$ cat config.mk
export PLATFORM = asap7
export DESIGN_NAME = mem_dma_initiator
export DESIGN_NICKNAME = d
export VERILOG_FILES = /design/src/rtl/dma_pkg.sv /design/src/rtl/mem_dma_initiator.sv
export SDC_FILE = /design/constraint.sdc
export NUM_CORES = 1
export LEC_CHECK = 0
export ABC_AREA = 1
export BUFFER_PORTS_ARGS = -buffer_cell BUFx2_ASAP7_75t_R
export CAP_MARGIN = 20
export CORE_MARGIN = 1.5
export CORE_UTILIZATION = 45
export CORNER = TC
export DETAILED_ROUTE_END_ITERATION = 8
export GPL_ROUTABILITY_DRIVEN = 0
export PLACE_DENSITY = 0.7
export SLEW_MARGIN = 20
export SYNTH_ARGS = -nofsm -noshare
export SYNTH_HDL_FRONTEND = slang
export SYNTH_SLANG_ARGS = --single-unit
$ cat constraint.sdc
# times in ps, capacitances in fF
create_clock -name CLK -period 471 [get_ports CLK]
set_clock_uncertainty 20 [all_clocks]
set_input_delay 23.55 -clock CLK [delete_from_list [all_inputs] [get_ports CLK]]
set_output_delay 23.55 -clock CLK [all_outputs]
set_load 10 [all_outputs]
$ cat src/rtl/dma_pkg.sv
// Shared types and constants for the memory DMA initiator.
// Provides the FSM state enum, transfer mode codes and memory depth.
package dma_pkg;

  typedef enum logic [2:0] {
    IDLE,
    CHECK,
    READ,
    WRITE,
    DONE
  } state_e;

  localparam logic MODE_COPY = 1'b0;
  localparam logic MODE_FILL = 1'b1;

  localparam int DEPTH = 256;

endpackage

$ cat src/rtl/mem_dma_initiator.sv
// Bus master for the data memory port: block copy or pattern fill.
// Ports: CLK/RST, start/mode/src/dst/len/pattern request, busy/done/err
// status, mem_a/mem_wd/mem_we/mem_rd memory master port.
module mem_dma_initiator #(
  parameter int WL    = 32,
  parameter int DEPTH = dma_pkg::DEPTH,
  parameter int LENW  = 9
) (
  input  logic            CLK,
  input  logic            RST,
  input  logic            start,
  input  logic            mode,
  input  logic [WL-1:0]   src,
  input  logic [WL-1:0]   dst,
  input  logic [LENW-1:0] len,
  input  logic [WL-1:0]   pattern,
  output logic            busy,
  output logic            done,
  output logic            err,
  output logic [WL-1:0]   mem_a,
  output logic [WL-1:0]   mem_wd,
  output logic            mem_we,
  input  logic [WL-1:0]   mem_rd
);

  import dma_pkg::*;

  state_e          state_q, state_d;
  logic [WL-1:0]   src_q, src_d;
  logic [WL-1:0]   dst_q, dst_d;
  logic [LENW-1:0] cnt_q, cnt_d;
  logic            mode_q, mode_d;
  logic [WL-1:0]   pat_q, pat_d;
  logic [WL-1:0]   buf_q, buf_d;
  logic            err_q, err_d;
  logic            we_int;

  // One extra bit so end addresses never wrap.
  logic [WL:0] lim;
  logic [WL:0] src_end;
  logic [WL:0] dst_end;
  logic        range_bad;

  assign lim     = (WL+1)'(DEPTH);
  assign src_end = {1'b0, src_q} + (WL+1)'(cnt_q);
  assign dst_end = {1'b0, dst_q} + (WL+1)'(cnt_q);

  assign range_bad = (dst_end > lim) ||
                     ((mode_q == MODE_COPY) && (src_end > lim));

  always_ff @(posedge CLK) begin
    if (RST) begin
      state_q <= IDLE;
      src_q   <= '0;
      dst_q   <= '0;
      cnt_q   <= '0;
      mode_q  <= 1'b0;
      pat_q   <= '0;
      buf_q   <= '0;
      err_q   <= 1'b0;
    end else begin
      state_q <= state_d;
      src_q   <= src_d;
      dst_q   <= dst_d;
      cnt_q   <= cnt_d;
      mode_q  <= mode_d;
      pat_q   <= pat_d;
      buf_q   <= buf_d;
      err_q   <= err_d;
    end
  end

  always_comb begin
    state_d = state_q;
    src_d   = src_q;
    dst_d   = dst_q;
    cnt_d   = cnt_q;
    mode_d  = mode_q;
    pat_d   = pat_q;
    buf_d   = buf_q;
    err_d   = err_q;
    busy    = 1'b0;
    done    = 1'b0;
    err     = 1'b0;
    we_int  = 1'b0;
    mem_a   = '0;

    unique case (state_q)
      IDLE: begin
        if (start) begin
          src_d   = src;
          dst_d   = dst;
          cnt_d   = len;
          mode_d  = mode;
          pat_d   = pattern;
          state_d = CHECK;
        end
      end

      CHECK: begin
        busy  = 1'b1;
        err_d = 1'b0;
        if (cnt_q == '0) begin
          state_d = DONE;
        end else if (range_bad) begin
          err_d   = 1'b1;
          state_d = DONE;
        end else if (mode_q == MODE_COPY) begin
          state_d = READ;
        end else begin
          // Fill data lives in the same register that drives mem_wd.
          buf_d   = pat_q;
          state_d = WRITE;
        end
      end

      READ: begin
        busy    = 1'b1;
        mem_a   = src_q;
        buf_d   = mem_rd;
        state_d = WRITE;
      end

      WRITE: begin
        busy   = 1'b1;
        mem_a  = dst_q;
        we_int = 1'b1;
        src_d  = src_q + WL'(1);
        dst_d  = dst_q + WL'(1);
        cnt_d  = cnt_q - LENW'(1);
        if (cnt_q == LENW'(1)) begin
          state_d = DONE;
        end else if (mode_q == MODE_COPY) begin
          state_d = READ;
        end else begin
          state_d = WRITE;
        end
      end

      DONE: begin
        done    = 1'b1;
        err     = err_q;
        state_d = IDLE;
      end

      default: begin
        state_d = IDLE;
      end
    endcase
  end

  // buf_q holds the last written word, so mem_wd is stable between writes.
  assign mem_wd = buf_q;

  // Reset kills the write in the very cycle it is raised.
  assign mem_we = we_int & ~RST;

endmodule
=== Word-level counts from Yosys, hierarchy flattened ===
Cells that the tools add are included.

* Register bits: 142
* Input bits: 141
* Output and inout port bits: 68

* Add/subtract/negate cells: 5
* Magnitude comparators: 2
* Equal/unequal tests: 9
* Muxes and demuxes: 23
* Bitwise logic cells: 3
* Reduce and logical (&&, ||, !) cells: 10

{| class="wikitable"
|+ Operator list
! operator !! number
|-
| one-hot mux 32 bit (2 select lines) || 4
|-
| two-way mux 32 bit || 5
|-
| adder 32 x 9 -> 33 bit || 2
|-
| > comparator 33 x 9 -> 1 bit, second input constant || 2
|-
| adder 32 x 1 -> 32 bit, second input constant || 2
|-
| one-hot mux 9 bit (2 select lines) || 1
|-
| two-way mux 3 bit || 4
|-
| one-hot mux 3 bit (4 select lines) || 1
|-
| == test 9 x 1 -> 1 bit, second input constant || 1
|-
| logical NOT 9 bit || 1
|-
| two-way mux 9 bit || 1
|-
| subtractor 9 x 1 -> 9 bit, second input constant || 1
|-
| != test 2 bit, second input constant || 4
|-
| two-way mux 1 bit || 7
|-
| == test 3 x 2 -> 1 bit, second input constant || 2
|-
| AND reduction 2 bit || 2
|-
| AND reduction 4 bit || 1
|-
| nonzero test 2 bit || 2
|-
| == test 3 x 1 -> 1 bit, second input constant || 1
|-
| == test 3 bit, second input constant || 1
|-
| logical NOT 3 bit || 1
|-
| OR reduction 3 bit || 1
|-
| inverter 1 bit || 2
|-
| AND 1 bit || 1
|-
| 2 further kinds || 2
|}

=== Logic depth before layout (Yosys ltp) ===
Gate-level depths: netlist of run 1.

* Word-level depth: 7
* Depth in mapped cells: 20

=== Worst setup path before layout of run 1 ===
Ideal clock, no wire load.

* Path type: flip-flop to flip-flop
* Start: register cnt_q[1]
* End: register buf_q[10], in the netlist mem_wd[10]
* Library setup time: 20.5 ps
* Data arrival time: 490.9 ps
* Data required time: 430.5 ps
* Setup slack: -60.4 ps
* Stages on the path, launching flop included: 21
* Buffers on the path: 2
* Clock period less this slack: 531.4 ps
* Path through: DFFHQNx1 -> BUFx6f -> NAND2x1 -> AOI21x1 -> FAx1 -> INVx1 -> NOR2x1 -> OAI21x1 -> OAI21x1 -> NAND2x1 -> XOR2x2 -> NOR2x1 -> NAND2x1 -> NOR2x1 -> NAND3x1 -> INVx1 -> NAND2x1 -> OAI21x1 -> BUFx3 -> AND2x2 -> NOR2x2

* Word-level cells in the longest chain between the ends: 6
* Elaborated cells on any way between the ends: 10

{| class="wikitable"
|+ Ends and longest elaborated chain
! item !! line !! source
|-
| from (decl) || mem_dma_initiator.sv:31 || <nowiki>logic [LENW-1:0] cnt_q, cnt_d;</nowiki>
|-
| from (signal assigned) || mem_dma_initiator.sv:65 || <nowiki>cnt_q <= cnt_d;</nowiki>
|-
| adder 32 x 9 -> 33 bit || mem_dma_initiator.sv:45 || <nowiki>assign src_end = {1'b0, src_q} + (WL+1)'(cnt_q);</nowiki>
|-
| > comparator 33 x 9 -> 1 bit || mem_dma_initiator.sv:49 || <nowiki>((mode_q == MODE_COPY) && (src_end > lim));</nowiki>
|-
| logical AND 1 bit || mem_dma_initiator.sv:49 ||
|-
| logical OR 1 bit || mem_dma_initiator.sv:48 || <nowiki>assign range_bad = (dst_end > lim) ||</nowiki>
|-
| != test 2 bit (no line) || -- ||
|-
| AND reduction 4 bit (no line) (*) || -- ||
|-
| to (signal assigned) || mem_dma_initiator.sv:68 || <nowiki>buf_q <= buf_d;</nowiki>
|-
| to (decl) || mem_dma_initiator.sv:34 || <nowiki>logic [WL-1:0] buf_q, buf_d;</nowiki>
|}

Every way passes the cells marked *; elsewhere a longest branch is shown, timed or not.
A chain may end at the register's enable or synchronous reset.

=== Worst setup path after layout of run 1 ===
* Start: register dst_q[1]
* End: register buf_q[17], in the netlist mem_wd[17]

* Word-level cells in the longest chain between the ends: 5

{| class="wikitable"
|+ Ends and longest elaborated chain
! item !! line !! source
|-
| from (decl) || mem_dma_initiator.sv:30 || <nowiki>logic [WL-1:0] dst_q, dst_d;</nowiki>
|-
| from (signal assigned) || mem_dma_initiator.sv:64 || <nowiki>dst_q <= dst_d;</nowiki>
|-
| adder 32 x 9 -> 33 bit || mem_dma_initiator.sv:46 || <nowiki>assign dst_end = {1'b0, dst_q} + (WL+1)'(cnt_q);</nowiki>
|-
| > comparator 33 x 9 -> 1 bit || mem_dma_initiator.sv:48 ||
|-
| logical OR 1 bit || mem_dma_initiator.sv:48 ||
|-
| != test 2 bit (no line) || -- ||
|-
| AND reduction 4 bit (no line) || -- ||
|}

Every way passes these cells.

==> summary.md, run 1 <==
| Metric | Value |
|---|---|
| Final WS setup | -27.2 ps |
| Num CTS Buffers | 17 |
| Failing checks | setup timing |
| Overflow after GRT | 0 |
| Vias/cell | 7.08 |
| Max Slew Vio Count | 0 |
| Critical R2R Launch | dst_q[1] |
| Gate Count Post-Synth | 1512 |
| Synthesis Warnings | 1 |
| Clock buffer depth | 2 |
| Row count | 71 |
| DIE WIDTH | 22.5 um |
| Relative slew margins | 0.463 |
| Slowest stage delay, CP | 71 ps |
| Clk root buf | BUFx4 |
| TritonCTS clock tree | built |
| Crit share post-route | 1.06 |
| Final hold viol count | 0 |
| Yosys reg bits | 142 |
| Nets | 2366 |
| Pre-CTS setup slack | -32.2 ps |
| Simple logic cell fraction of the synthesized area | 0.301 |
| Die extent in y | 22.5 um |
| Syn nets | 1654 |
| Initial core utilization | 0.459 |
| I/O pin total | 209 |
| Status | finished, violations left |
| Maximum VDD drop | 2.80 mV |
| Vias after detailed routing | 16800 |
| Worst path arrival time | 551 ps |
| Setup crit end | mem_wd[17] |
| Hold WC Path Type | primary input to register |
| Xor/xnor cell area share of the yosys netlist | 0.0552 |
| Post-synthesis cell type count | 34 |
| Global Route Usage Sum | 0.123 |
| Slowest CP cell | DFFHQNx2 |
| Worst reg2reg setup slack | -27 ps |
| Leak | 235 nW |
| First-pass GRT wire length | 7980 um |
| Max-cap violations | 0 |
| Worst R2R End | mem_wd[17] |
| Largest net degree at the start of global routing | 68 |
| Critical path type | register to register |
| Crit-path cells | NOR2x1 -> AOI21x1 -> BUFx3 -> NOR2x1 -> OAI21x1 -> OAI21x1 -> BUFx3 -> AND4x1 -> XOR2x2 -> NAND3x1 -> INVx1 -> NAND2x1 -> OAI21x1 -> BUFx6f -> BUFx12f -> AND2x4 -> NOR2x2 |
| # DRC | 0 |
| Compound-Gate Fraction of Synth Area | 0.307 |
| First-pass DRT Iterations | 4 |
| Vias in the first global route | 15400 |
| Area Overhead vs Synth | 39.3% |
| Crit Path Max Fanout | 7 |
| Synth top area share | 0.242 |
| Largest cells by area after synthesis | DFFHQNx1 24%, OAI21x1 8.5%, NOR2x1 8.2% |
| Power Density | 4950 nW/um2 |
| Endpoint type of the worst setup path | register |
| Tightest Pin Transition | 172 ps |
| Ys flop type | DFFHQNx1 |
| Sink Count | 142 |
| Area share of fa/ha/maj cells after synthesis | 0.00119 |
| Drt wl/cell | 2.27 um |
| CP required | 524 ps |
| Finish-stage setup viols | 32 |
| Cell Area, Synth | 171 um2 |
| FMAX | 2010 MHz |
| Area leader, netlist | DFFHQNx1 |
| Min Tclk post-route | 498 ps |
| Avg Cell Area, Syn | 0.113 um2 |
| Placed Cells incl. Taps | 1873 |
| Inserted Diodes | 0 |
| Final WL | 5390 um |
| Final instance count without filler cells | 2379 |
| CORE AREA | 374 um2 |
| Setup crit start kind | register |
| DR iter-0 viols | 347 |
| Routed Antenna Nets | 0 |
| # port buffers | 208 |
| Count leader, synth | INVx1 |
| CP startpoint | dst_q[1] |
| Worst-path clk slew | 18 ps |
| FFs w/ async S/R, synth | 0 |
| Layout cell share with drive strength beyond 1 | 0.488 |
| Largest family of logic cells by synthesized area | compound AO/OA/AOI/OAI gates |
| Insertion delay to the later sink of the worst-skew pair | 88 ps |
| H-Tree Depth | 4 |
| Hold slack | 2.46 ps |
| Cell repeated most along the worst path | OAI21x1 |
| R2R depth | 17 |
| Commonest cells post-synth | 184 x INVx1, 160 x NOR2x1, 142 x DFFHQNx1 |
| DIE AREA | 507 um2 |
| Unrepaired setup endpoints after global routing | true |
| Register area share after synthesis | 0.242 |
| HPWL after DPL | 3680 um |
[report_power, final]
part / switching, mW / leakage, nW / internal [mW]
Sequential: 0.0292 / 31.9 / 0.394
Combinational: 0.197 / 196 / 0.205
Clock: 0.184 / 7.30 / 0.172
Total: 0.411 / 235 / 0.771
[flip-flops by register name (all words and copies together) (netlist names)]
name     count
dst_q       32
mem_wd      32
pat_q       32
src_q       32
cnt_q        9
state_q      3
err_q        1
mode_q       1
[how the worst min path moves through the flow]
stage / depth (start not counted) / to / startpoint / slack, ps
2_1_floorplan: 2 / pat_q[22] / pattern[22] / 11
3_3_place_gp: 3 / pat_q[30] / pattern[30] / 30
3_5_place_dp: 3 / pat_q[14] / pattern[14] / 30
4_1_cts: 5 / mem_wd[21] / mem_rd[21] / -32
5_1_grt: 7 / pat_q[26] / pattern[26] / -0.5
6_report: 6 / src_q[17] / src[17] / 2
[metrics by stage]
step	power, mW	setup TNS (ps)	cell area [um2]	utilization
2_1_floorplan	0.678	-1756	173	-
3_3_place_gp	0.748	-628	195	0.521
3_5_place_dp	0.750	-822	195	0.521
4_1_cts	1.16	-706	232	0.622
5_1_grt	1.21	-1369	239	0.639
6_report	1.18	-710	239	0.639
[what timing repair did]
item                                   CTS  global route
setup endpoints to repair               33            43
endpoints found under the hold margin  142            50
hold buffers                           385            66
setup buffers                            2            12
gates cloned                             9             0
resized for setup                       39            13
pin swaps                               18            15
[cell families (layout without fill, tap and decap cells)]
logic type,count (synthesis),count (layout)
compound gates,473,473
xor+xnor,59,59
fa+ha+maj,1,1
buf+inv,286,1011
flops,142,142
simple gates,551,551
[worst max-delay path, delay by kind of cell, from the launching register on]
kind / cells / cell delay (ps)
flops: 1 / 71
buf+inv: 5 / 129
xor+xnor: 1 / 31
simple gates: 7 / 133
compound gates: 4 / 90
[final cells by class]
class | count | area (um2)
Fill cell | 1835 | 135
Multi-Input combinational cell | 1084 | 116
Sequential cell | 142 | 41.5
Tap cell | 142 | 4.14
Clock inverter | 15 | 3.21
Clock buffer | 17 | 3.37
Timing Repair Buffer | 794 | 62.0
Inverter | 185 | 8.24
[cell usage in the layout (no fill, tap or decap), types with 6 or more instances in the layout]
cell and count:
DFFHQNx1 139, NOR3x1 8, AND4x1 13, AND2x4 31
AND3x1 59, AOI221x1 9, AO21x1 113, BUFx2 659
AOI211x1 6, AOI21x1 97, XNOR2x2 15, OA21x2 49
AND2x2 59, XOR2x2 44, OA211x2 25, OAI21x1 125
NAND3x1 16, NOR2x2 23, BUFx3 112, BUFx6f 14
OR4x1 15, AO32x1 38, NAND2x1 126, INVx1 179
NOR2x1 157, BUFx10 17, OR3x1 33, BUFx12f 7
[per-layer routing]
metal  global-route usage  routed length (um)  part of all wire
M7                      0                   0                 0
M6                      0                   0                 0
M5                 0.0350                 248             0.046
M4                 0.0321                 610              0.11
M3                  0.266                2760              0.51
M2                  0.259                1770              0.33
Note: power is estimated with default switching activity, not from simulation.
==> run 2: changes to the inputs <==
MAX_ROUTING_LAYER = M5   (was unset)
PLACE_DENSITY = 0.67   (was 0.7)
clock period = 466 ps   (was 471 ps; I/O delays follow)
==> run 2 against run 1 <==
Net effect: the flow still finishes with violations (setup timing); final cell count up 0.42%; total power rose by 1.7%; fmax down 0.51%; critical path depth rose by 3; routed wire length fell by 1.7%; count of clock-buffer cells in the layout rose by 1; critical path type unchanged; critical endpoint is now mem_wd[15].
==> summary.md, run 2 (same netlist as run 1, synthesis figures left out) <==
| Metric | Value |
|---|---|
| Maximum VDD drop | 3.54 mV (was 2.80 mV) |
| CORE AREA | 374 um2 (unchanged) |
| H-Tree Depth | 4 (unchanged) |
| Die extent in y | 22.5 um (unchanged) |
| Design area | 239 um2 (about the same) |
| Max-cap violations | 0 (unchanged) |
| Num CTS Buffers | 17 (unchanged) |
| Largest net degree at the start of global routing | 71 (was 68) |
| I/O pin total | 209 (unchanged) |
| Initial core utilization | 0.459 (unchanged) |
| Min-delay src | pattern[11] (was src[17]) |
| Power Density | 5030 nW/um2 (was 4950 nW/um2) |
| Vias in the first global route | 15300 (was 15400) |
| HPWL after DPL | 3700 um (was 3680 um) |
| FMAX | 2000 MHz (was 2010 MHz) |
| Critical path type | register to register (unchanged) |
| Worst path arrival time | 561 ps (was 551 ps) |
| R2R depth | 20 (was 17) |
| Final WS setup | -34.7 ps (was -27.2 ps) |
| Vias after detailed routing | 16700 (was 16800) |
| Clock buffer depth | 2 (unchanged) |
| Sink Count | 142 (unchanged) |
| Failing checks | setup timing (unchanged) |
| Inserted Diodes | 0 (unchanged) |
| Worst reg2reg setup slack | -35 ps (was -27 ps) |
| Crit Path Max Fanout | 6 (was 7) |
| Clk root buf | BUFx4 (unchanged) |
| Critical R2R Launch | dst_q[1] (unchanged) |
| Unrepaired setup endpoints after global routing | true (unchanged) |
| # port buffers | 208 (unchanged) |
| Finish-stage setup viols | 32 (unchanged) |
| Hold slack | 4.04 ps (was 2.46 ps) |
| Vias/cell | 6.99 (was 7.08) |
| Placed Area | 195 um2 (about the same) |
| Hold Path Cell Cnt | 7 (was 6) |
| Status | finished, violations left (unchanged) |
| Global Route Usage Sum | 0.159 (was 0.123) |
| DIE WIDTH | 22.5 um (unchanged) |
| Leak | 236 nW (was 235 nW) |
| Commonest non-fill, non-tap cell in the layout | BUFx2 (unchanged) |
| Worst R2R End | mem_wd[15] (was mem_wd[17]) |
| Final hold viol count | 0 (unchanged) |
| Commonest non-fill, non-tap cells in the layout | 668 x BUFx2, 181 x INVx1, 159 x NOR2x1, 140 x DFFHQNx1, 126 x NAND2x1 (was 659 x BUFx2, 179 x INVx1, 157 x NOR2x1, 139 x DFFHQNx1, 126 x NAND2x1) |
| Final WL | 5300 um (was 5390 um) |
| Worst-path clk slew | 17 ps (was 18 ps) |
| First-pass DRT Iterations | 6 (was 4) |
| Nets | 2376 (was 2366) |
| Row count | 71 (unchanged) |
| Relative slew margins | 0.343 (was 0.463) |
| Power Total | 1.20 mW (was 1.18 mW) |
| Crit share post-route | 1.07 (was 1.06) |
| Hold WC Path Type | primary input to register (unchanged) |
| Routed Antenna Nets | 0 (unchanged) |
| # DRC | 0 (unchanged) |
| Insertion delay to the later sink of the worst-skew pair | 88 ps (about the same) |
| WHS Endpoint | pat_q[11] (was src_q[17]) |
| Min Tclk post-route | 501 ps (was 498 ps) |
| CP required | 526 ps (was 524 ps) |
| Drt wl/cell | 2.22 um (was 2.27 um) |
| Endpoint type of the worst setup path | register (unchanged) |
| Setup crit start kind | register (unchanged) |
| Overflow after GRT | 0 (unchanged) |
| Pre-CTS setup slack | -31.2 ps (was -32.2 ps) |
| DIE AREA | 507 um2 (unchanged) |
| DR iter-0 viols | 340 (was 347) |
| Layout cell share with drive strength beyond 1 | 0.488 (about the same) |
| Area Overhead vs Synth | 39.3% (about the same) |
| First-pass GRT wire length | 7950 um (was 7980 um) |
| Tightest Pin Transition | 210 ps (was 172 ps) |
| Max Slew Vio Count | 0 (unchanged) |
| TritonCTS clock tree | built (unchanged) |
| Post-route setup TNS | -892 ps (was -710 ps) |
-- run 2: changes by cell type in the layout (fill, tap and decap cells not counted), moves of 2 or more --
cell | previous run | this run
INVx6 | 1 | 4
NOR2x1 | 157 | 159
INVx2 | 3 | 1
BUFx2 | 659 | 668
CKINVDCx6p67 | 4 | 1
INVx5 | 5 | 3
INVx1 | 179 | 181
NOR2x2 | 23 | 21
INVx3 | 3 | 5
-- run 2: cell type report --
type | instances | area [um2]
fill | 1834 | 135
clock inverter | 14 | 2.13
timing repair buffer | 804 | 62.8
clock buffer | 18 | 3.81
inverter | 185 | 8.21
sequential | 142 | 41.4
multi-input combinational | 1084 | 116
tap | 142 | 4.14
-- run 2: repair_timing --
item                                    CTS  global route
setup buffers                             4            12
gates cloned                              4             1
resized for setup                        19            18
pin swaps                                11            17
endpoints found under the setup margin   32            48
endpoints found under the hold margin   142            51
hold buffers                            384            76
-- run 2: worst max path at each step --
stage,start,to
global placement,dst_q[1],mem_wd[25]
global route,cnt_q[1],mem_wd[15]
CTS,cnt_q[1],mem_wd[13]
detailed placement,dst_q[1],mem_wd[25]
finish,dst_q[1],mem_wd[15]
floorplan,dst_q[1],mem_wd[10]
-- run 2: report_power, final --
part           internal (mW)  switching [mW]
combinational          0.205           0.198
clock                  0.191           0.180
sequential             0.398          0.0294
-- run 2: stage by stage --
step,std cells,util
detailed placement,1878,0.523
CTS,2302,0.619
global placement,1878,0.523
finish,2389,0.639
global route,2389,0.639
floorplan,1512,-
-- run 2: critical path: stages (launching register included) --
cell and delay, ps:
DFFHQNx2 70, NOR2x1 22, AOI21x1 18, FAx1 31, BUFx3 31, NAND2x1 11
AOI21x1 22, AOI21x1 21, BUFx6f 23, OAI21x1 13, AOI22x1 16, NAND2x1 17
NOR2x1 14, NAND3x1 17, INVx1 13, NAND2x1 13, OAI21x1 16, BUFx6f 31
BUFx10 28, OAI21x1 20, NOR2x2 15
-- run 2: layer usage --
metal | global-route usage | part of all wire | vias to the layer above | wire, um
M1 | - | - | 6495 | -
M5 | 0.0333 | 0.043 | 0 | 227
M6 | - | 0 | 0 | 0
M7 | - | 0 | - | 0
M4 | 0.0310 | 0.10 | 182 | 544
M2 | 0.268 | 0.36 | 8920 | 1890
M3 | 0.258 | 0.50 | 1100 | 2640
